===== src/rtl/btn_updown.sv =====
// Two debounced push-buttons (shared sample prescaler) drive an 8-bit
// wrapping up/down counter plus one-cycle press strobes.

module btn_debounce #(
  parameter int STABLE_N = 4
) (
  input  logic CLK,
  input  logic RST,
  input  logic i_tick,
  input  logic i_btn,
  output logic o_pulse
);

  typedef enum logic [1:0] {
    IDLE      = 2'd0,
    PRESS_CHK = 2'd1,
    HELD      = 2'd2,
    REL_CHK   = 2'd3
  } state_t;

  localparam logic [3:0] STABLE_LAST = 4'(STABLE_N);

  logic [1:0] r_sync;
  state_t     r_state;
  state_t     w_next_state;
  logic [3:0] r_cnt;
  logic [3:0] w_next_cnt;
  logic [3:0] w_cnt_inc;
  logic       w_s;
  logic       w_press;
  logic       r_pulse;

  assign w_s       = r_sync[1];
  assign w_cnt_inc = r_cnt + 4'd1;

  // NOTE: sequential state uses non-blocking assignments so every flop samples
  // pre-edge values; blocking here would collapse the synchronizer to one flop.
  always_ff @(posedge CLK or negedge RST) begin
    if (!RST) begin
      r_sync  <= 2'b00;
      r_state <= IDLE;
      r_cnt   <= 4'd0;
      r_pulse <= 1'b0;
    end else begin
      r_sync  <= {r_sync[0], i_btn};
      r_state <= w_next_state;
      r_cnt   <= w_next_cnt;
      r_pulse <= w_press;
    end
  end

  // NOTE: every output of this block gets a default first, so no path can
  // leave a value unassigned and infer a latch.
  always_comb begin
    w_next_state = r_state;
    w_next_cnt   = r_cnt;
    w_press      = 1'b0;
    if (i_tick) begin
      case (r_state)
        IDLE: begin
          if (w_s) begin
            w_next_state = PRESS_CHK;
            w_next_cnt   = 4'd1;
          end
        end
        PRESS_CHK: begin
          if (!w_s) begin
            w_next_state = IDLE;
            w_next_cnt   = 4'd0;
          end else if (w_cnt_inc == STABLE_LAST) begin
            w_next_state = HELD;
            w_next_cnt   = 4'd0;
            w_press      = 1'b1;
          end else begin
            w_next_cnt   = w_cnt_inc;
          end
        end
        HELD: begin
          if (!w_s) begin
            w_next_state = REL_CHK;
            w_next_cnt   = 4'd1;
          end
        end
        REL_CHK: begin
          if (w_s) begin
            w_next_state = HELD;
            w_next_cnt   = 4'd0;
          end else if (w_cnt_inc == STABLE_LAST) begin
            w_next_state = IDLE;
            w_next_cnt   = 4'd0;
          end else begin
            w_next_cnt   = w_cnt_inc;
          end
        end
        default: begin
          w_next_state = IDLE;
          w_next_cnt   = 4'd0;
        end
      endcase
    end
  end

  assign o_pulse = r_pulse;

endmodule

module btn_updown #(
  parameter int TICK_DIV = 1000000,
  parameter int STABLE_N = 4
) (
  input  logic       CLK,
  input  logic       RST,
  input  logic       BTN_UP,
  input  logic       BTN_DOWN,
  output logic [7:0] COUNT,
  output logic       UP_PULSE,
  output logic       DOWN_PULSE
);

  localparam logic [26:0] TICK_LAST = 27'(TICK_DIV - 1);

  logic [26:0] r_presc;
  logic        w_tick;
  logic [7:0]  r_count;
  logic        w_up_pulse;
  logic        w_down_pulse;

  assign w_tick = (r_presc == TICK_LAST);

  always_ff @(posedge CLK or negedge RST) begin
    if (!RST) begin
      r_presc <= 27'd0;
    end else if (w_tick) begin
      r_presc <= 27'd0;
    end else begin
      r_presc <= r_presc + 27'd1;
    end
  end

  btn_debounce #(.STABLE_N(STABLE_N)) u_up (
    .CLK     (CLK),
    .RST     (RST),
    .i_tick  (w_tick),
    .i_btn   (BTN_UP),
    .o_pulse (w_up_pulse)
  );

  btn_debounce #(.STABLE_N(STABLE_N)) u_down (
    .CLK     (CLK),
    .RST     (RST),
    .i_tick  (w_tick),
    .i_btn   (BTN_DOWN),
    .o_pulse (w_down_pulse)
  );

  // The count moves at the edge that closes a strobe cycle; simultaneous
  // up and down strobes cancel out.
  always_ff @(posedge CLK or negedge RST) begin
    if (!RST) begin
      r_count <= 8'h00;
    end else begin
      case ({w_up_pulse, w_down_pulse})
        2'b10:   r_count <= r_count + 8'd1;
        2'b01:   r_count <= r_count - 8'd1;
        default: r_count <= r_count;
      endcase
    end
  end

  assign COUNT      = r_count;
  assign UP_PULSE   = w_up_pulse;
  assign DOWN_PULSE = w_down_pulse;

endmodule


===== config.mk =====
export PLATFORM = ihp-sg13g2
export DESIGN_NAME = btn_updown
export DESIGN_NICKNAME = d
export VERILOG_FILES = /design/src/rtl/btn_updown.sv
export SDC_FILE = /design/constraint.sdc
export NUM_CORES = 1
export LEC_CHECK = 0
export ABC_AREA = 1
export BUFFER_PORTS_ARGS = -buffer_cell sg13g2_buf_4
export CORE_MARGIN = 20
export CORE_UTILIZATION = 45
export CTS_BUF_LIST = sg13g2_buf_2
export CTS_CLUSTER_DIAMETER = 80
export DETAILED_ROUTE_END_ITERATION = 7
export GPL_ROUTABILITY_DRIVEN = 0
export GPL_TIMING_DRIVEN = 0
export SKIP_CTS_REPAIR_TIMING = 1
export SLEW_MARGIN = 40
export SYNTH_ARGS = -nofsm -noshare
export SYNTH_HDL_FRONTEND = slang
export SYNTH_SLANG_ARGS = --single-unit

===== constraint.sdc =====
create_clock -name CLK -period 2.9 [get_ports CLK]
set_clock_uncertainty 0.1 [all_clocks]
set_input_delay 0.435 -clock CLK [delete_from_list [all_inputs] [get_ports CLK]]
set_output_delay 0.435 -clock CLK [all_outputs]
set_load 0.02 [all_outputs]

==> summary.md, run 1 <==
| Metric | Value |
|---|---|
| Worst r2r src | `r_presc[0]$_DFF_PN0_` |
| Critical path peak fanout | `6` |
| Hold Crit Class | `flip-flop to flip-flop` |
| Sequential standard cell area | `approximately 2600 µm²` |
| Initial DRC Count | `102` |
| Count of pins over their slew limit | `0` |
| Synth-to-Final Area Change | `7.60%` |
| Final Power | `1.20 mW` |
| Post-synth top cells | `dfrbpq_1 (53), inv_1 (43), nor2_1 (40)` |
| Antenna diodes | `0` |
| Io pins | `14` |
| Cell area after synthesis | `4630 µm²` |
| Sequential area share after synthesis | `0.561` |
| Max_slew headroom | `0.886` |
| Hold endpoint | `u_up.r_sync[1]$_DFF_PN0_` |
| Static Leak | `330 nW` |
| Die width | `141 µm` |
| Max stage delay on crit path | `0.30 ns` |
| Max cap viols | `0` |
| Total gr overflow | `0` |
| Multi-input logic area | `around 1800 µm²` |
| Period minus WS final | `2.34 ns` |
| Total CTS buffers | `9` |
| Clock latency on the worst-skew pair | `0.27 ns` |
| Final period utilization | `0.807` |
| Avg Inst Size Synth | `16.1 µm²` |
| Antenna violations before repair | `0` |
| Most used DFF post-synth | `dfrbpq_1` |
| Fillers | `575` |
| Root buffer cell | `buf_2` |
| Vias per inst | `just under 6` |
| Starting Density | `0.465` |
| H-tree Lvls | `3` |
| Fmax | `approximately 430 MHz` |
| Net Count, Synth | `between 200 and 300` |
| Port Buf Inserts | `13` |
| Reg-to-reg endpoint | `r_presc[23]$_DFF_PN0_` |
| Largest net degree at the start of global routing | `9` |
| Worst setup EP type | `flip-flop` |
| Final Hold Viols | `0` |
| Worst setup margin | `0.559 ns` |
| Avg WL per Cell | `19.4 µm` |
| Leading area contributor after synthesis | `dfrbpq_1` |
| DRC | `0` |
| Slowest-stage cell, CP | `nand3_1` |
| Metal2 WL | `around 3.3 mm` |
| Req. time, crit path | `roughly 3 ns` |
| Setup-failing EPs final | `0` |
| TritonCTS clock tree | `done` |
| Initial DRT Pass Iterations | `4` |
| Post-synth cell types | `23` |
| Die area | `20,000 µm²` |
| Nets@finish | `325` |
| Top-count cell post-synth | `dfrbpq_1` |
| R2r setup slk | `0.56 ns` |
| Clk sinks | `53` |
| Share of layout cells above drive strength 1 | `0.0932` |
| Clock transition at path regs | `0.08 ns` |
| VDD IR max | `2.17 mV` |
| Via Count | `between 1,500 and 2,000` |
| CP delay by family, top | `simple AND/OR/NAND/NOR gates` |
| Final WL | `6.24 mm` |
| Gr usage total | `0.0451` |
| Worst slew pin tran | `0.285 ns` |
| Metal3 Routed Length | `between 2 and 3 mm` |
| Gate count after technology mapping | `288` |
| Synth warnings | `1` |
| Well Taps | `0` |
| Detail Route Antenna Nets | `0` |
| Post-DP HPWL | `4.83 mm` |
| Row count | `26` |
| Top area cells in the synthesized netlist | `dfrbpq_1 (56%), nor2_1 (6.3%), nand2_1 (5.5%), xnor2_1 (5.3%), inv_1 (5.1%)` |
| Setup WS pre-CTS | `around 0.57 ns` |
| RSZ-0062 raised after global routing | `false` |
| Chip Height | `141 µm` |
| Routed Metal4 length | `120 µm` |
| Reg2Reg Depth | `11` |
| Max-fanout violation count | `0` |
| PwrDens | `approximately 240 nW/µm²` |
| First-pass GRT wire length | `about 10 mm` |
| Post-synth top area share | `0.561` |
| Setup_tns | `0 ns` |
| Crit path kind | `flip-flop to flip-flop` |
| CP cell instances | `nand2_2, nor3_2, nand4_1, nor3_2, nand4_1, nor3_2, nand3_1, nor2_2, inv_2, nor2_2, xnor2_1` |
| WP buf/inv | `1` |
| Outcome | `finished clean` |
| Number of global-route vias before repair | `around 1,800` |
| Clock tree buffer depth | `2` |
| Core box area | `approximately 10000 µm²` |
| Min-Delay Startpoint | `u_up.r_sync[0]$_DFF_PN0_` |
| Crit-path most repeated cell | `nor3_2` |
| Hold Path Depth | `0` |
| Seq cells post-synth | `53` |
| Worst Path Arrival | `2.40 ns` |
| CP Launch Type | `flip-flop` |
worst max path at each step:
| stage | depth (start not counted) | from | endpoint | slack, ns |
|---|---|---|---|---|
| floorplan | 11 | r_presc[0]$_DFF_PN0_ | r_presc[23]$_DFF_PN0_ | 1.04 |
| global placement | 11 | r_presc[0]$_DFF_PN0_ | r_presc[23]$_DFF_PN0_ | 0.60 |
| detailed placement | 11 | r_presc[0]$_DFF_PN0_ | r_presc[23]$_DFF_PN0_ | 0.57 |
| CTS | 11 | r_presc[0]$_DFF_PN0_ | r_presc[23]$_DFF_PN0_ | 0.55 |
| global route | 12 | r_presc[0]$_DFF_PN0_ | r_presc[22]$_DFF_PN0_ | 0.35 |
| finish | 11 | r_presc[0]$_DFF_PN0_ | r_presc[23]$_DFF_PN0_ | 0.56 |
flip-flops by register name (all words and copies together) (netlist names):
signal and cells:
u_up.r_state 2, u_up.o_pulse 1, u_down.r_cnt 4, u_down.r_state 2
COUNT 8, u_up.r_sync 2, u_up.r_cnt 4, u_down.r_sync 2
r_presc 27, u_down.o_pulse 1
routing by layer:
layer,share of wire,global-route usage
Metal3,0.46,0.0755
Metal5,0.00032,0
Metal2,0.52,0.109
Metal4,0.019,0
final cells by class:
type / instances / area share
clock buffers: 9 / 0.0164
inverters: 44 / 0.0484
repair buffers: 22 / 0.0510
flip-flops and latches: 53 / 0.521
multi-input cells: 191 / 0.360
clock inverters: 3 / 0.00328
layout by cell type, fill, tap and decap left out:
| master | n |
|---|---|
| nand3b_1 | 2 |
| xnor2_1 | 17 |
| dfrbpq_1 | 53 |
| and2_1 | 1 |
| mux2_1 | 1 |
| nand4_1 | 5 |
| inv_2 | 1 |
| nor2_1 | 40 |
| nor3_1 | 17 |
| buf_1 | 9 |
| nor2b_1 | 8 |
| buf_2 | 9 |
| o21ai_1 | 8 |
| nand2b_1 | 4 |
| xor2_1 | 6 |
| nand2_2 | 1 |
| a21oi_1 | 24 |
| nand3_1 | 8 |
| a22oi_1 | 1 |
| inv_1 | 46 |
| and3_1 | 2 |
| nor2_2 | 3 |
| nand2_1 | 35 |
| nor3_2 | 3 |
| nor4_1 | 5 |
| buf_4 | 13 |
power by group:
group,switching (mW),internal (mW)
registers,0.000776,0.972
clock network,0.144,0.0649
logic,0.0112,0.00435
through the flow:
| stage | cells | util | area (µm²) | hold WS [ns] |
|---|---|---|---|---|
| 2_1_floorplan | 288 | - | 4630 | 0.0836 |
| 3_3_place_gp | 301 | 0.484 | 4820 | 0.0841 |
| 3_5_place_dp | 310 | 0.491 | 4890 | 0.0842 |
| 4_1_cts | 322 | 0.501 | 4980 | 0.0978 |
| 5_1_grt | 322 | 0.501 | 4980 | 0.106 |
| 6_report | 322 | 0.501 | 4980 | 0.0955 |
logic make-up after synthesis:
group                     count (synthesis)  share of synthesized area
AOI/OAI and AO/OA                        33                     0.0650
DFF                                      53                      0.561
muxes                                     1                    0.00392
and+or+nand+nor                         134                      0.246
xor gates and xnor gates                 23                     0.0721
buffers and inverters                    44                     0.0521
Note: power is estimated with default switching activity, not from simulation.
==> inputs of run 2 (changes only) <==
clock period = 2.35 ns   (was 2.9 ns; I/O delays follow)
==> run 2 against run 1 <==
Cell count increased by 0.62%. Sequential share of layout area down 0.23 points. Hold slack worse by 0.019 ns. Maximum frequency grew 7.9%. Via count fell by 0.37%. First-iteration DRC count is 15% lower. Largest power group unchanged.
==> summary.md, run 2 (synthesized netlist as in run 1, its figures left out) <==
| Metric | Value |
|---|---|
| Req. time, crit path | `2.41 ns` |
| CP Launch Type | `flip-flop` |
| RSZ-0062 raised after global routing | `false` |
| Setup WS pre-CTS | `0.0195 ns` |
| Total gr overflow | `0` |
| Fmax | `461 MHz` |
| Cell area after placement | `4890 µm²` |
| Initial DRT Pass Iterations | `4` |
| Antenna diodes | `0` |
| TritonCTS clock tree | `done` |
| Io pins | `14` |
| Setup-failing EPs final | `0` |
| Max_slew headroom | `0.890` |
| Reg2Reg Depth | `12` |
| Max reg flops | `27` |
| Routed Metal4 length | `between 100 and 150 µm` |
| Worst setup margin | `0.180 ns` |
| Row count | `26` |
| Hold WS | `0.0763 ns` |
| Post-DP HPWL | `4.83 mm` |
| Largest net degree at the start of global routing | `9` |
| Hold Crit Class | `primary input to flip-flop` |
| Post-Route Utilization | `0.503` |
| Clock transition at path regs | `0.09 ns` |
| Final WL | `6.24 mm` |
| Via Count | `between 1,500 and 2,000` |
| Clock tree buffer depth | `2` |
| DRC | `0` |
| Share of layout cells above drive strength 1 | `0.0957` |
| Total CTS buffers | `9` |
| Most frequent cells in the layout | `dfrbpq_1 (53), inv_1 (46), nor2_1 (40)` |
| Antenna violations before repair | `0` |
| Vias per inst | `5.80` |
| Largest Register | `r_presc` |
| Initial DRC Count | `87` |
| Inst Count DP | `310` |
| Synth-to-Final Area Change | `8.07%` |
| Clk sinks | `53` |
| Die area | `20,000 µm²` |
| Max cap viols | `0` |
| Worst setup EP type | `flip-flop` |
| Chip Height | `141 µm` |
| Static Leak | `329 nW` |
| Count of pins over their slew limit | `0` |
| Period minus WS final | `2.17 ns` |
| Metal3 Routed Length | `2.86 mm` |
| Hold Path Depth | `1` |
| DR top layer | `Metal4` |
| Setup_tns | `0 ns` |
| Final period utilization | `0.923` |
| Metal2 WL | `3.28 mm` |
| Detail Route Antenna Nets | `0` |
| Final Hold Viols | `0` |
| Port Buf Inserts | `13` |
| PwrDens | `~300 nW/µm²` |
| Final Power | `approximately 1.5 mW` |
| Avg WL per Cell | `19.3 µm` |
| Critical path peak fanout | `6` |
| Starting Density | `0.465` |
| Worst Setup SP | `r_presc[0]$_DFF_PN0_` |
| Gr usage total | `0.0451` |
| Nets@finish | `327` |
| Clock latency on the worst-skew pair | `about 0.27 ns` |
| Crit path kind | `flip-flop to flip-flop` |
| Post-route cell area | `5010 µm²` |
| Outcome | `finished clean` |
| Min-Delay Startpoint | `BTN_UP` |
| Commonest non-fill, non-tap cell in the layout | `dfrbpq_1` |
| Max-fanout violation count | `0` |
| Core box area | `9950 µm²` |
| H-tree Lvls | `3` |
| Well Taps | `0` |
| Worst r2r src | `r_presc[0]$_DFF_PN0_` |
| Die width | `141 µm` |
| Worst Path Arrival | `2.22 ns` |
| Non-Filler Instances | `324` |
| VDD IR max | `2.69 mV` |
| Number of global-route vias before repair | `1,832` |
| Worst slew pin tran | `0.275 ns` |
| Root buffer cell | `buf_2` |
| First-pass GRT wire length | `10.1 mm` |
==> run 2: path summary, 6_finish.rpt <==
check,slack [ns],endpoint
min in group asynchronous,0.37,r_presc[9]$_DFF_PN0_
setup reg to reg,0.18,r_presc[23]$_DFF_PN0_
max in group asynchronous,1.48,r_presc[16]$_DFF_PN0_
hold reg to reg,0.10,u_up.r_sync[1]$_DFF_PN0_
setup / recovery,0.18,r_presc[23]$_DFF_PN0_
hold / removal,0.08,u_up.r_sync[0]$_DFF_PN0_
==> run 2: layout make-up <==
cell class / count / area [µm²]
clock inverter: 3 / 16.3
inverter: 44 / 241
multi-input combinational: 191 / 1790
fill: 572 / 4950
timing repair buffer: 24 / 276
sequential: 53 / 2600
clock buffer: 9 / 81.6
==> run 2: power by group <==
group	internal [mW]	switching [mW]	total (mW)
logic	0.00536	0.0137	0.0191
registers	1.20	0.000957	1.20
clock network	0.0800	0.178	0.259
==> run 2: routing by layer <==
metal,global-route usage,up-vias
Metal5,0,-
Metal4,0,0
Metal3,0.0755,28
Metal2,0.109,812
Metal1,-,1039
==> run 2: critical path, cell delays in order (launching register included) <==
cell and delay [ns]:
dfrbpq_1 0.23, nand2_2 0.09, nor3_2 0.14, nand4_1 0.23
nor3_2 0.19, nand4_1 0.29, nor3_2 0.19, nand3_1 0.14
buf_4 0.11, nor2_2 0.14, inv_2 0.07, nor2_2 0.07
xnor2_1 0.09
==> inputs of run 3 (changes only) <==
CELL_PAD_IN_SITES_DETAIL_PLACEMENT = 0   (was not set)
CELL_PAD_IN_SITES_GLOBAL_PLACEMENT = 1   (was not set)
PLACE_DENSITY_LB_ADDON = 0.1   (was not set)
==> run 3 against run 2 <==
Sequential share of layout area decreased by 0.15 points. Via count decreased by 3.0%. Register-to-register slack improved by 0.09 ns. Critical path type unchanged. Critical endpoint is now r_presc[26]$_DFF_PN0_. Largest cell class unchanged.
==> summary.md, run 3 (synthesized netlist as in run 1, its figures left out) <==
| Metric | Value |
|---|---|
| Outcome | `finished clean` |
| Largest net degree at the start of global routing | `9` |
| Inst Count DP | `310` |
| Initial DRT Pass Iterations | `4` |
| Worst Path Arrival | `between 2 and 2.5 ns` |
| Reg-to-reg endpoint | `r_presc[26]$_DFF_PN0_` |
| Antenna diodes | `0` |
| TritonCTS clock tree | `done` |
| Hold endpoint | `u_up.r_sync[0]$_DFF_PN0_` |
| DR top layer | `Metal4` |
| Crit-path most repeated cell | `nor3_2` |
| RSZ-0062 raised after global routing | `false` |
| Detail Route Antenna Nets | `0` |
| CP Launch Type | `flip-flop` |
| Max stage delay on crit path | `0.25 ns` |
| Port Buf Inserts | `13` |
| Final period utilization | `0.885` |
| Hold Path Depth | `1` |
| Final Hold Viols | `0` |
| H-tree Lvls | `3` |
| Setup WS pre-CTS | `-0.0265 ns` |
| Root buffer cell | `buf_2` |
| Max reg flops | `27` |
| Cell area after placement | `4890 µm²` |
| Total CTS buffers | `9` |
| Well Taps | `0` |
| Slowest-stage cell, CP | `nand4_1` |
| First-pass GRT wire length | `~11 mm` |
| DRC | `0` |
| Row count | `26` |
| Metal2 WL | `3.37 mm` |
| Routed Metal4 length | `24 µm` |
| Static Leak | `323 nW` |
| Gr usage total | `0.0482` |
| Critical path peak fanout | `4` |
| Sequential standard cell area | `2600 µm²` |
| Max-fanout violation count | `0` |
| Reg2Reg Depth | `11` |
| Largest Register | `r_presc` |
| VDD IR max | `2.90 mV` |
| Worst slew pin tran | `0.257 ns` |
| Antenna violations before repair | `0` |
| Avg WL per Cell | `19.7 µm` |
| NetSw | `0.202 mW` |
| Setup-failing EPs final | `0` |
| Worst setup margin | `0.270 ns` |
| Commonest non-fill, non-tap cell in the layout | `dfrbpq_1` |
| CP delay by family, top | `simple AND/OR/NAND/NOR gates` |
| Min-Delay Startpoint | `BTN_UP` |
| Req. time, crit path | `~2.4 ns` |
| R2r setup slk | `0.27 ns` |
| Core box area | `9950 µm²` |
| Nets@finish | `329` |
| Count of pins over their slew limit | `0` |
| Total gr overflow | `0` |
| Clk pwr share | `0.180` |
| Clock tree buffer depth | `2` |
| Fmax | `between 400 and 500 MHz` |
| Io pins | `14` |
| Period minus WS final | `a little over 2 ns` |
| Max cap viols | `0` |
| Metal3 Routed Length | `3.04 mm` |
| Clock transition at path regs | `approximately 0.070 ns` |
| Hold Crit Class | `primary input to flip-flop` |
| Clock latency on the worst-skew pair | `around 0.27 ns` |
| Register share of total power | `0.807` |
| Final WL | `6.44 mm` |
| PwrDens | `296 nW/µm²` |
| Max_slew headroom | `0.898` |
| Synth-to-Final Area Change | `8.38%` |
| Crit path kind | `flip-flop to flip-flop` |
| WP buf/inv | `1` |
| Cell internal pwr | `around 1.3 mW` |
| Logic pwr share | `0.013` |
| Number of global-route vias before repair | `1,923` |
| Die area | `20,000 µm²` |
| Clk sinks | `between 50 and 60` |
| Post-route cell area | `5020 µm²` |
| Post-DP HPWL | `4.79 mm` |
| Die width | `141 µm` |
| CP cell instances | `nand2_2, nor3_2, nand4_1, nor3_2, nand4_1, nor3_2, nand3_1, buf_4, nor3_1, nand3_1, nand2_1` |
| Multi-input logic area | `1790 µm²` |
| Starting Density | `0.465` |
| Final Power | `1.49 mW` |
| Most frequent cells in the layout | `dfrbpq_1 (53), inv_1 (46), nor2_1 (40)` |
| Via Count | `1,822` |
| Share of layout cells above drive strength 1 | `0.0951` |
| Initial DRC Count | `60` |
| Net Sw Frac | `0.136` |
| Vias per inst | `~5.6` |
| Fillers | `603` |
| Setup_tns | `0 ns` |
| Non-Filler Instances | `326` |
| Chip Height | `141 µm` |
| Worst r2r src | `r_presc[0]$_DFF_PN0_` |
| Worst setup EP type | `flip-flop` |
==> run 3: cell types whose count changed in the layout (fill, tap and decap cells not counted) <==
cell and change:
buf_1 +2
==> run 3: cell type report <==
cell class,instances,share of cell area
inverter,44,0.0481
clock inverter,3,0.00325
timing repair buffer,26,0.0578
multi-input combinational,191,0.357
sequential,53,0.517
clock buffer,9,0.0163
==> run 3: metal layers <==
metal,up-vias,global-route usage
Metal5,-,0
Metal4,0,0
Metal3,6,0.0821
Metal2,781,0.115
Metal1,1035,-
==> run 3: metrics by stage <==
stage	util	hold WS (ns)
floorplan	-	0.0836
global placement	0.484	0.0837
detailed placement	0.491	0.0842
CTS	0.501	0.0465
global route	0.504	0.0139
finish	0.504	0.0688
==> run 3: how the worst max path moves through the flow <==
stage | from | slack (ns) | end | cells past startpoint
floorplan | r_presc[0]$_DFF_PN0_ | 0.49 | r_presc[23]$_DFF_PN0_ | 11
global placement | r_presc[0]$_DFF_PN0_ | 0.008 | r_presc[23]$_DFF_PN0_ | 11
detailed placement | r_presc[0]$_DFF_PN0_ | -0.03 | r_presc[23]$_DFF_PN0_ | 11
CTS | r_presc[0]$_DFF_PN0_ | -0.03 | r_presc[23]$_DFF_PN0_ | 11
global route | r_presc[0]$_DFF_PN0_ | 0.06 | r_presc[23]$_DFF_PN0_ | 12
finish | r_presc[0]$_DFF_PN0_ | 0.27 | r_presc[26]$_DFF_PN0_ | 11
==> run 3: power groups by stage <==
stage	Combinational (mW)	Sequential [mW]	Clock, mW
after floorplan	0.00184	1.23	0
after global placement	0.0161	1.23	0
after detailed placement	0.0202	1.23	0
after CTS	0.0202	1.20	0.283
after global routing	0.0220	1.19	0.311
final	0.0193	1.20	0.268
